[src/rtl/rr_sink_arbiter.sv]
// Round-robin arbiter sharing one valid/ready sink among N requesters, with a one-entry
// registered output stage, source tagging and saturating per-requester delivery counters.
module rr_sink_arbiter #(
    parameter int unsigned N    = 4,
    parameter int unsigned DW   = 32,
    parameter int unsigned CNTW = 16,
    parameter int unsigned SW   = (N > 1) ? $clog2(N) : 1
) (
    input  logic              clk,
    input  logic              rst,
    input  logic [N-1:0]      req_valid,
    input  logic [N*DW-1:0]   req_data,
    output logic [N-1:0]      req_ready,
    output logic              down_valid,
    output logic [DW-1:0]     down_data,
    output logic [SW-1:0]     down_src,
    input  logic              down_ready,
    input  logic              clr_cnt,
    output logic [N*CNTW-1:0] accept_cnt
);

    logic            down_valid_q, down_valid_d;
    logic [DW-1:0]   down_data_q, down_data_d;
    logic [SW-1:0]   down_src_q, down_src_d;
    logic [SW-1:0]   ptr_q, ptr_d;
    logic [CNTW-1:0] cnt_q [N];
    logic [CNTW-1:0] cnt_d [N];

    logic            load_en;
    logic            grant_vld;
    logic [SW-1:0]   grant_idx;
    logic            handshake;

    assign load_en   = !down_valid_q || down_ready;
    assign handshake = down_valid_q && down_ready;

    // First valid requester found scanning upward from ptr, modulo N.
    always_comb begin
        int unsigned   idx;
        logic [SW-1:0] cand;
        grant_vld = 1'b0;
        grant_idx = '0;
        idx       = 0;
        cand      = '0;
        for (int unsigned k = 0; k < N; k++) begin
            idx  = (32'(ptr_q) + k) % N;
            cand = SW'(idx);
            if (!grant_vld && req_valid[cand]) begin
                grant_vld = 1'b1;
                grant_idx = cand;
            end
        end
    end

    always_comb begin
        req_ready = '0;
        if (load_en && grant_vld) begin
            req_ready = N'(1) << grant_idx;
        end
    end

    always_comb begin
        down_valid_d = down_valid_q;
        down_data_d  = down_data_q;
        down_src_d   = down_src_q;
        ptr_d        = ptr_q;
        if (load_en) begin
            down_valid_d = grant_vld;
            if (grant_vld) begin
                down_data_d = req_data[grant_idx*DW +: DW];
                down_src_d  = grant_idx;
                ptr_d       = (grant_idx == SW'(N - 1)) ? '0 : grant_idx + SW'(1);
            end
        end
    end

    // Clear has priority over a same-cycle increment; counters saturate.
    always_comb begin
        for (int unsigned i = 0; i < N; i++) begin
            cnt_d[i] = cnt_q[i];
            if (clr_cnt) begin
                cnt_d[i] = '0;
            end else if (handshake && (down_src_q == SW'(i)) && (cnt_q[i] != '1)) begin
                cnt_d[i] = cnt_q[i] + CNTW'(1);
            end
        end
    end

    always_ff @(posedge clk or posedge rst) begin
        if (rst) begin
            down_valid_q <= 1'b0;
            down_data_q  <= '0;
            down_src_q   <= '0;
            ptr_q        <= '0;
            for (int unsigned i = 0; i < N; i++) begin
                cnt_q[i] <= '0;
            end
        end else begin
            down_valid_q <= down_valid_d;
            down_data_q  <= down_data_d;
            down_src_q   <= down_src_d;
            ptr_q        <= ptr_d;
            for (int unsigned i = 0; i < N; i++) begin
                cnt_q[i] <= cnt_d[i];
            end
        end
    end

    assign down_valid = down_valid_q;
    assign down_data  = down_data_q;
    assign down_src   = down_src_q;

    for (genvar gi = 0; gi < N; gi++) begin : g_cnt_out
        assign accept_cnt[gi*CNTW +: CNTW] = cnt_q[gi];
    end

endmodule

[config.mk]
export PLATFORM = asap7
export DESIGN_NAME = rr_sink_arbiter
export DESIGN_NICKNAME = d
export VERILOG_FILES = /design/src/rtl/rr_sink_arbiter.sv
export SDC_FILE = /design/constraint.sdc
export NUM_CORES = 1
export LEC_CHECK = 0
export BUFFER_PORTS_ARGS = -buffer_cell BUFx2_ASAP7_75t_R
export CORE_UTILIZATION = 48
export CORNER = WC
export DETAILED_ROUTE_END_ITERATION = 7
export PLACE_DENSITY = 0.76
export SYNTH_ARGS = -nofsm -noshare
export SYNTH_HDL_FRONTEND = slang
export SYNTH_SLANG_ARGS = --single-unit
[constraint.sdc]
# times in ps, capacitances in fF
create_clock -name clk -period 850 [get_ports clk]
set_input_delay 85 -clock clk [delete_from_list [all_inputs] [get_ports clk]]
set_output_delay 85 -clock clk [all_outputs]
set_load 2 [all_outputs]
Yosys cells after proc, flatten, opt, wreduce, memory -nomap -nowiden
Index checks and enable logic that the tools add are counted.
{"block": "classes", "n_addsub": 8, "n_lt_le_gt_ge": 4, "n_eq_ne": 8, "n_shift": 2, "muxes": 26, "n_reduce_logical": 24}
{"op": "$mux 16", "count": 8}
{"op": "$shiftx 128x8->32", "count": 1}
{"op": "$add 16x1->16 const B", "count": 4}
{"op": "$ne 16x16->1 const B", "count": 4}
{"op": "$logic_and 1x1->1", "count": 13}
{"op": "$lt 2x3->1 const B", "count": 4}
{"op": "$mux 2", "count": 5}
{"op": "$bmux 1 s2", "count": 4}
{"op": "$mux 1", "count": 8}
{"op": "$reduce_bool 2->1", "count": 4}
{"op": "$eq 2x2->1 const B", "count": 3}
{"op": "$add 2x1->2 const B", "count": 2}
{"op": "$add 2x2->2 const B", "count": 2}
{"op": "$logic_not 1->1", "count": 4}
{"op": "$mux 4", "count": 1}
{"op": "$shl 1x2->4 const A", "count": 1}
{"op": "$eq 2x1->1 const B", "count": 1}
{"op": "$logic_not 2->1", "count": 1}
{"op": "$reduce_and 2->1", "count": 1}
{"op": "$logic_or 1x1->1", "count": 1}
{"block": "totals", "regBits": 101, "out_inout_bits": 103, "wordCells": 80}

Depth between registers and ports, before layout
Gate-level depths: netlist of the first run.
{"block": "logic_depth", "depth_word": 14, "mapped_depth": 8}

Least setup slack after synthesis of the first run
OpenSTA, ideal clock, no wires.
{"block": "synth_timing", "path_kind": "reg-to-reg", "startpoint": "reg cnt_q, in the netlist accept_cnt[49]", "endpoint": "reg cnt_q, in the netlist accept_cnt[62]", "t_arrival_ps": 452.9, "required_time_ps": 816.7, "slack_ps": 363.9, "path_stages_with_launch": 8, "synth_period_minus_slack_ps": 486.1, "cell_sequence": "DFFASRHQNx1 > OR4x1 > OR4x1 > OR4x1 > BUFx3 > OAI21x1 > OA211x2 > BUFx2"}
{"block": "synth_between", "elab_chain_cells": 3}
{"item": "start, declared", "line": "26", "text": "logic [CNTW-1:0] cnt_q [N];"}
{"item": "start signal, assigned by index", "line": "104", "text": "cnt_q[i] <= cnt_d[i];"}
{"item": "$add 16x1->16 or $ne 16x16->1 (tied branches)", "line": "84, 83"}
{"item": "$mux 16 or $logic_and 1x1->1 (tied branches)", "line": "83", "text": "end else if (handshake && (down_src_q == SW'(i)) && (cnt_q[i] != '1)) begin"}
{"item": "$mux 16 or $reduce_bool 2->1 (tied branches)"}
Several ways; a longest one is shown, not always the timed one. The select of a mux whose other input is x is not followed.
A chain may end at the register's enable or synchronous reset.

Final worst setup path of the first run
{"block": "layout_timing", "startpoint": "reg ptr_q[1]", "endpoint": "out req_ready[3]"}
{"block": "layout_between", "elab_chain_cells": 14}
{"item": "start, declared", "line": "25", "text": "logic [SW-1:0] ptr_q, ptr_d;"}
{"item": "start signal, assigned", "line": "102", "text": "ptr_q <= ptr_d;"}
{"item": "branches (longest 13 deep; another with $add 2x1->2)"}
{"item": "$mux 4 (*)", "line": "57", "text": "if (load_en && grant_vld) begin"}
{"item": "end, declared", "line": "13", "text": "output logic [N-1:0] req_ready,"}
Mark *: on every way between the ends. The select of a mux whose other input is x is not followed.

==> results of run 1 <==
[cell type report]
cell class / instances / area share, %
repair buffers: 247 / 15.0
well taps: 104 / 2.52
clock buffers: 10 / 0.933
tie cells: 101 / 3.67
clock inverters: 6 / 0.861
flip-flops and latches: 101 / 31.8
inverters: 109 / 4.04
multi-input cells: 450 / 41.1
[synthesized netlist by cell type, drive strengths merged]
cell type,count
AND2,32
OAI22,1
NAND2,8
AND3,18
AOI211,2
AO221,33
DFFASRHQN,101
XNOR2,23
NOR2,11
TIEHI,1
AO22,1
OAI21,23
OA21,38
AO21,53
INV,109
AOI221,2
OR5,12
AND5,1
OR3,25
NOR3,7
BUF,63
AND4,6
OR2,15
AOI21,9
OA211,105
OR4,25
[per-layer routing]
layer | global-route usage, % | part of all wire (%) | vias to the layer above
M5 | 5.94 | 8.1 | 0
M4 | 4.71 | 14 | 170
M3 | 20.6 | 46 | 693
M6 | 0 | 0 | 0
M7 | 0 | 0 | -
M1 | - | - | 3088
M2 | 24.3 | 33 | 4467
[layout by cell type (no fill, tap or decap), types with 2 or more instances in the layout]
cell	instances
OR4x1	21
OR2x2	15
NOR3x1	7
INVx2	3
AND3x1	18
AO221x1	32
BUFx2	245
BUFx4	9
DFFASRHQNx1	101
AND2x2	32
OA21x2	38
NOR2x1	11
OA211x2	105
INVx4	3
CKINVDCx5p33	2
OR5x1	10
AOI221x1	2
AOI21x1	9
AOI211x1	2
OR4x2	4
NAND2x1	8
XNOR2x2	23
AND4x1	6
TIEHIx1	101
INVx1	105
OR3x1	25
OAI21x1	23
BUFx3	2
AO21x1	53
OR5x2	2
[cell families after synthesis]
family,after synthesis,synth area share [%]
AO/OA/AOI/OAI,267,31.2
buffers and inverters,172,9.77
AND/OR/NAND/NOR,160,15.9
flip-flops,101,39.4
XOR/XNOR,23,3.79
other,1,0.0450
[how the worst max path moves through the flow]
| stage | start | endpoint | slack (ps) | cells past startpoint |
|---|---|---|---|---|
| finish | ptr_q[1]$_DFFE_PP0P_ | req_ready[3] | 119 | 7 |
| global route | ptr_q[1]$_DFFE_PP0P_ | req_ready[3] | 97 | 7 |
| CTS | ptr_q[1]$_DFFE_PP0P_ | req_ready[3] | 119 | 7 |
| detailed placement | ptr_q[1]$_DFFE_PP0P_ | req_ready[3] | 237 | 7 |
| global placement | ptr_q[1]$_DFFE_PP0P_ | req_ready[3] | 242 | 7 |
| floorplan | rst | accept_cnt[0]$_DFFE_PP0P_ | 291 | 1 |
[power by group through the flow]
stage	registers [mW]	clock network [mW]	logic [mW]
final	0.116	0.0636	0.194
after floorplan	0.116	0	0.153
after global routing	0.117	0.0677	0.203
after CTS	0.116	0.0644	0.193
after detailed placement	0.119	0	0.193
after global placement	0.118	0	0.192
[sequential cells by signal (all words and copies together), names as in the netlist]
| name | cells |
|---|---|
| ptr_q | 2 |
| down_valid | 1 |
| down_src | 2 |
| accept_cnt | 64 |
| down_data | 32 |
[through the flow]
step                cell area [sq um]  power [mW]
floorplan                         102       0.269
global placement                  118       0.311
detailed placement                118       0.312
CTS                               120       0.374
global route                      120       0.388
finish                            120       0.374
==> qor.csv, run 1 <==
stage,metric,value,unit
run_status,status,finished clean,
clock_network,post-CTS setup buffers,0,
floorplan,# rows,52,
floorplan,# IOs,239,
grt,vias in the first global route,7707,
clock_network,cts bufs inserted,9,
setup_path,Critical Path RT,765,ps
job,total of max-cap violations,0,
sta,setup violators final,0,
clock_network,Clock Latency Late Sink,100,ps
drt,Routed Antenna Nets,0,
setup_path,worst reg2reg path endpoint,down_data[25]$_DFFE_PP0P_,
floorplan,full die area,264,sq um
sta,RSZ-0062 raised after global routing,false,
clock_network,htree depth,3,
grt,total gr overflow,0,
setup_path,R2R cell count,7,
clock_network,CTS Buffer Depth,2,
drt,M2 WL,798,um
placement,HPWL after DPL,1840,um
setup_path,CP peak stage delay,136,ps
pwr,NetSw,150,uW
pwr,Clock Power Share,17.0,%
drt,average wire per cell in the routed design,2.18,um
setup_path,Worst Setup End Kind,output pin,
sta,Clock Skew,8.29,ps
floorplan,Starting Density,48.8,%
setup_path,crit-path max FO,27,
clock_network,# hold bufs at CTS,0,
setup_path,"setup slack, reg-to-reg",232,ps
sta,final setup margin,119,ps
pwr,Sw Ratio,40.1,%
drt,M4 routed WL,333,um
setup_path,reg-to-reg startpoint,ptr_q[1]$_DFFE_PP0P_,
cells_and_area,"non-filler cells, final",1128,
pwr,Max IR drop VDD,1090,uV
setup_path,CP Launch Type,flip-flop,
floorplan,Die X,16.2,um
sta,Hold WS,28.8,ps
cells_and_area,post-layout util,60.3,%
clock_network,CTS clock-pin slew for the worst setup and hold paths,47,ps
grt,Total Routing Usage GR,11.2,%
pwr,Pint,223,uW
pwr,pwr dens,3110,nW/um^2
cells_and_area,Register Area,38.3,sq um
synthesis,Syn Area/Cell,0.134,sq um
cells_and_area,Multi-input gate area,49.5,sq um
setup_path,Top delay family on crit path,compound AO/OA/AOI/OAI gates,
clock_network,TritonCTS clock tree,built,
sta,setup tns final,0,ps
cells_and_area,diode count,0,
pwr,static leakage,1300,nW
drt,Detailed Route WL,2460,um
setup_path,WP buf/inv,3,
synthesis,largest area contributor in the netlist,DFFASRHQNx1,
synthesis,top-area cell type share of the netlist area,39.4,%
pwr,Gate power share,51.9,%
setup_path,crit path DAT,646,ps
setup_path,Worst path most repeated cell,BUFx2,
floorplan,core area,199,sq um
sta,max-slew violation count,0,
synthesis,"Seq/Total Area, Yosys",39.4,%
cells_and_area,Filler Cell Count,1140,
sta,final period utilization,86.0,%
sta,Max Freq,1370,MHz
sta,Period minus WS final,731,ps
drt,DR vias,8418,
placement,Placed Cells,1112,
setup_path,CP Cell Sequence,INVx1 -> AOI221x1 -> BUFx2 -> OA21x2 -> AND2x2 -> OA211x2 -> BUFx2,
drt,DR DRC count,0,
floorplan,Die H,16.2,um
grt,first-pass GRT wire length,3840,um
grt,largest net degree at the start of global routing,65,
sta,worst slew pin tran,285,ps
clock_network,CTS root buffer,BUFx4,
synthesis,Mapped Cells,724,
setup_path,"slowest stage cell, crit path",DFFASRHQNx1,
drt,1st-iter DRT viols,298,
clock_network,post-CTS sizing,0,
drt,DRT Pass-1 Iters,4,
synthesis,top post-synthesis cells by area,"DFFASRHQNx1 39%, OA211x2 13%, AO221x1 4.9%",
placement,I/O Buffers,238,
clock_network,Sink Count,101,
drt,vias per cell,7.46,
sta,Fin. Hold Viols,0,
synthesis,Cell variety after synth,31,
cells_and_area,Layout Nets,1155,
hold_path,worst min path class,in2async,
drt,M3 wire len,1130,um
pwr,Reg power frac,31.1,%
synthesis,"FF+latch count, synth",101,
setup_path,WS Path Type,reg2out,
cells_and_area,share of layout cells above drive strength 1,47.7,%
placement,gpl congestion,0.568,
sta,relative slew slack,10.9,%
placement,Setup WS pre-CTS,237,ps
cells_and_area,Syn-to-layout area delta,23.6,%
synthesis,Post-Syn Area,97.3,sq um
synthesis,Yosys warning count,1,
(Power assumes the default switching activity.)
==> inputs of run 2 (changes only) <==
- PLACE_DENSITY: 0.76 -> 0.79
- SKIP_CTS_REPAIR_TIMING: default -> 1
- clock period: 850 -> 660 ps (I/O delays scaled with it)
==> run 2 against run 1 <==
Register-to-register slack got worse by 90 ps. First-iteration DRC count down 17%. Clock-buffer cell count is the same. Utilization is 0.12 points higher. Combinational power up 28%. Die area is the same. Global-route usage shrank 0.12 points. Non-clock buffer count increased by 1. Clock power is 27% higher. Final area increased by 0.19%. Highest routed layer unchanged. Sequential cell count is the same. Sequential share of layout area is 0.062 points lower.
==> qor.csv, run 2 (synthesis gave the netlist of run 1 again) <==
stage,metric,value,unit
clock_network,CTS root buffer,BUFx4,
drt,M2 WL,807,um
drt,average wire per cell in the routed design,2.15,um
sta,RSZ-0062 raised after global routing,false,
floorplan,core area,199,sq um
run_status,status,finished clean,
sta,relative slew slack,16.9,%
sta,Clock Skew,9.59,ps
setup_path,capture point of the worst path,req_ready[3],
setup_path,WS Path Type,reg2out,
clock_network,Sink Count,101,
cells_and_area,share of layout cells above drive strength 1,47.7,%
grt,first-pass GRT wire length,3790,um
sta,Max Freq,1630,MHz
cells_and_area,"commonest cells after routing, fill and taps aside","245 x BUFx2, 105 x INVx1, 105 x OA211x2",
pwr,pwr dens,3980,nW/um^2
sta,Fin. Hold Viols,0,
floorplan,# rows,52,
floorplan,Die H,16.2,um
placement,placed cell area,118,sq um
sta,max-slew violation count,0,
floorplan,Starting Density,48.8,%
setup_path,R2R cell count,5,
setup_path,CP Launch Type,flip-flop,
setup_path,Worst Setup End Kind,output pin,
clock_network,CTS Buffer Depth,2,
floorplan,Die X,16.2,um
setup_path,crit path launch,ptr_q[1]$_DFFE_PP0P_,
pwr,static leakage,1310,nW
setup_path,reg-to-reg startpoint,ptr_q[1]$_DFFE_PP0P_,
pwr,Max IR drop VDD,1560,uV
drt,M3 wire len,1120,um
placement,Placed Cells,1113,
drt,vias per cell,7.32,
cells_and_area,diode count,0,
placement,gpl congestion,0.567,
floorplan,# IOs,239,
setup_path,"setup slack, reg-to-reg",142,ps
sta,setup violators final,0,
cells_and_area,Finished Cell Area,121,sq um
cells_and_area,"non-filler cells, final",1129,
job,total of max-cap violations,0,
clock_network,Clock Latency Late Sink,100,ps
cells_and_area,Syn-to-layout area delta,23.9,%
grt,largest net degree at the start of global routing,65,
cells_and_area,Filler Cell Count,1133,
placement,HPWL after DPL,1830,um
drt,DR vias,8266,
hold_path,worst min path class,in2async,
clock_network,CTS clock-pin slew for the worst setup and hold paths,47,ps
drt,DRT Pass-1 Iters,4,
clock_network,htree depth,3,
cells_and_area,"most common cell after layout, fill and taps aside",BUFx2,
grt,vias in the first global route,7682,
drt,DR DRC count,0,
clock_network,cts bufs inserted,9,
cells_and_area,post-layout util,60.4,%
setup_path,worst reg2reg path endpoint,down_data[21]$_DFFE_PP0P_,
setup_path,crit-path max FO,21,
sta,Hold WS,3.54,ps
setup_path,crit path DAT,549,ps
sta,setup tns final,0,ps
drt,1st-iter DRT viols,247,
grt,total gr overflow,0,
cells_and_area,Largest register FFs,64,
placement,I/O Buffers,238,
setup_path,Critical Path RT,594,ps
sta,Period minus WS final,615,ps
drt,Detailed Route WL,2430,um
sta,worst slew pin tran,266,ps
drt,Routed Antenna Nets,0,
clock_network,TritonCTS clock tree,built,
drt,M4 routed WL,342,um
sta,final period utilization,93.2,%
cells_and_area,Layout Nets,1156,
grt,Total Routing Usage GR,11.1,%
floorplan,full die area,264,sq um
run 2: cell count changes in the layout (fill, tap and decap cells not counted), moves of 2 or more:
cell / previous run / this run
INVx5: 0 / 3
BUFx3: 2 / 0
INVx4: 3 / 1
BUFx6f: 0 / 2
run 2: per-layer routing:
layer  up-vias  part of all wire (%)  global-route usage [%]
M1        3090                     -                       -
M2        4404                    33                    23.5
M3         618                    46                    21.1
M4         154                    14                    5.35
M5           0                   6.5                    4.89
M6           0                     0                       0
M7           -                     0                       0
run 2: per-stage QoR:
stage	worst slack (ps)	total power, mW
3_3_place_gp	157	0.400
5_1_grt	26.6	0.498
2_1_floorplan	120	0.346
6_report	44.9	0.480
3_5_place_dp	154	0.401
4_1_cts	43.1	0.480
run 2: where the power goes:
| part | switching, mW | internal, mW | total (mW) |
|---|---|---|---|
| Sequential | 0.0132 | 0.137 | 0.150 |
| Combinational | 0.127 | 0.121 | 0.249 |
| Clock | 0.0520 | 0.0286 | 0.0807 |
| Total | 0.192 | 0.286 | 0.480 |
run 2: worst min path at each step:
stage	start	cells after the start	slack, ps	end
2_1_floorplan	clr_cnt	2	79	accept_cnt[11]$_DFFE_PP0P_
3_3_place_gp	accept_cnt[47]$_DFFE_PP0P_	1	89	accept_cnt[47]$_DFFE_PP0P_
3_5_place_dp	accept_cnt[47]$_DFFE_PP0P_	1	90	accept_cnt[47]$_DFFE_PP0P_
4_1_cts	rst	2	8	accept_cnt[33]$_DFFE_PP0P_
5_1_grt	rst	2	5	accept_cnt[34]$_DFFE_PP0P_
6_report	rst	2	4	accept_cnt[33]$_DFFE_PP0P_
run 2: area by class of cell:
type                    instances  area [sq um]  share of cell area [%]
well taps                     104          3.03                    2.52
tie cells                     101          4.42                    3.67
repair buffers                248          18.3                    15.2
multi-input cells             450          49.5                    41.1
clock inverters                 6          1.06                   0.883
clock buffers                  10          1.09                   0.907
flip-flops and latches        101          38.3                    31.8
inverters                     109          4.86                    4.03
run 2: critical path: stages, from the launching register on:
cell         delay [ps]
DFFASRHQNx1         135
INVx1                44
AOI221x1             34
OA21x2               84
AND2x2               57
OA211x2              58
BUFx2                38
==> inputs of run 3 (changes only) <==
==> constraint.sdc (replaced) <==
# times in ps, capacitances in fF
create_clock -name clk -period 660 [get_ports clk]
set_input_delay 66 -clock clk [delete_from_list [all_inputs] [get_ports clk]]
set_output_delay 66 -clock clk [all_outputs]
set_load 1 [all_outputs]
==> run 3 against run 2 <==
Worst setup slack worse by 1.1 ps. Critical path depth unchanged. Global-route usage is 0.18 points lower. Routed wire length up 0.29%. Final cell count is the same. Die area stayed put. Via count grew 0.90%. Clock power is 2.7% higher. Register-to-register slack got worse by 11 ps. Largest power group unchanged.
==> qor.csv, run 3 (synthesis gave the netlist of run 1 again) <==
stage,metric,value,unit
drt,Routed Antenna Nets,0,
sta,setup violators final,0,
cells_and_area,Largest register FFs,64,
clock_network,CTS root buffer,BUFx4,
clock_network,TritonCTS clock tree,built,
cells_and_area,diode count,0,
setup_path,crit-path max FO,24,
floorplan,Starting Density,48.8,%
floorplan,core area,199,sq um
drt,DR DRC count,0,
hold_path,worst min path class,in2async,
pwr,Max IR drop VDD,2180,uV
drt,Detailed Route WL,2440,um
sta,setup tns final,0,ps
setup_path,reg-to-reg startpoint,ptr_q[1]$_DFFE_PP0P_,
setup_path,crit path DAT,550,ps
drt,1st-iter DRT viols,280,
sta,Max Freq,1620,MHz
placement,I/O Buffers,238,
setup_path,Critical Path RT,594,ps
setup_path,WS Path Type,reg2out,
clock_network,Sink Count,101,
grt,Total Routing Usage GR,10.9,%
setup_path,CP Launch Type,flip-flop,
clock_network,cts bufs inserted,9,
floorplan,full die area,264,sq um
sta,Fin. Hold Viols,0,
sta,max-slew violation count,0,
floorplan,# rows,52,
clock_network,CTS clock-pin slew for the worst setup and hold paths,49,ps
cells_and_area,Layout Nets,1156,
sta,Clock Skew,12.1,ps
setup_path,Worst Setup End Kind,output pin,
drt,average wire per cell in the routed design,2.16,um
floorplan,Die H,16.2,um
placement,Setup WS pre-CTS,152,ps
grt,first-pass GRT wire length,3760,um
job,total of max-cap violations,0,
clock_network,htree depth,3,
cells_and_area,"most common cell after layout, fill and taps aside",BUFx2,
cells_and_area,"commonest cells after routing, fill and taps aside","245 x BUFx2, 105 x INVx1, 105 x OA211x2",
drt,DR vias,8340,
drt,DRT Pass-1 Iters,4,
floorplan,Die X,16.2,um
pwr,pwr dens,3910,nW/um^2
placement,HPWL after DPL,1830,um
clock_network,Clock Latency Late Sink,103,ps
sta,worst slew pin tran,281,ps
grt,total gr overflow,0,
sta,relative slew slack,12.1,%
sta,Period minus WS final,616,ps
clock_network,CTS Buffer Depth,2,
grt,largest net degree at the start of global routing,65,
floorplan,# IOs,239,
sta,final period utilization,93.4,%
run_status,status,finished clean,
sta,final setup margin,43.7,ps
cells_and_area,share of layout cells above drive strength 1,47.7,%
sta,RSZ-0062 raised after global routing,false,
setup_path,crit path launch,ptr_q[1]$_DFFE_PP0P_,
cells_and_area,Syn-to-layout area delta,23.8,%
placement,gpl congestion,0.578,
grt,vias in the first global route,7751,
pwr,static leakage,1310,nW
drt,vias per cell,7.39,
## run 3: cell count changes in the layout (fill, tap and decap cells not counted)
cell          change
INVx4             +1
BUFx6f            -2
CKINVDCx6p67      +1
BUFx5             +1
CKINVDCx5p33      -1
BUFx3             +1
INVx6             -1
BUFx8             -1
BUFx10            +1
## run 3: where the power goes
group          leakage [nW]  total (mW)  switching [mW]  internal, mW
Sequential              201       0.150          0.0132         0.137
Clock                  30.1      0.0829          0.0533        0.0296
Combinational          1080       0.237           0.116         0.121
## run 3: worst paths after layout
| kind | cells past startpoint | end | slack [ps] |
|---|---|---|---|
| max | 6 | req_ready[3] | 44 |
| min | 2 | accept_cnt[50]$_DFFE_PP0P_ | 6 |
| max reg2reg | 5 | down_data[16]$_DFFE_PP0P_ | 131 |
| min reg2reg | 1 | accept_cnt[47]$_DFFE_PP0P_ | 90 |
| max in group asynchronous | 3 | down_data[24]$_DFFE_PP0P_ | 448 |
| min in group clk | 3 | down_data[8]$_DFFE_PP0P_ | 21 |
## run 3: layout make-up
type | instances | area (sq um)
multi-input combinational | 450 | 49.5
fill | 1097 | 79.0
timing repair buffer | 248 | 18.2
clock inverter | 6 | 1.06
inverter | 109 | 4.86
tie | 101 | 4.42
tap | 104 | 3.03
sequential | 101 | 38.3
clock buffer | 10 | 1.12
## run 3: metal layers
layer / up-vias / GRT usage (%) / wire (um)
M1: 3090 / - / -
M2: 4477 / 22.5 / 807
M3: 613 / 20.6 / 1120
M4: 160 / 5.57 / 336
M5: 0 / 5.34 / 176
M6: 0 / 0 / 0
M7: - / 0 / 0
## run 3: critical path: stages (launching register included)
cell	delay, ps
DFFASRHQNx1	137
INVx1	41
AOI221x1	33
OA21x2	88
AND2x2	58
OA211x2	58
BUFx2	35
## run 3: through the flow
stage	hold slack [ps]	utilization, %	total power, mW	instances	area, sq um
6_report	5.68	60.4	0.470	1129	120
5_1_grt	8.01	60.4	0.488	1129	120
4_1_cts	11.4	60.4	0.470	1129	120
3_5_place_dp	90.4	59.3	0.389	1113	118
3_3_place_gp	88.9	59.3	0.388	1113	118
2_1_floorplan	78.7	-	0.335	824	102
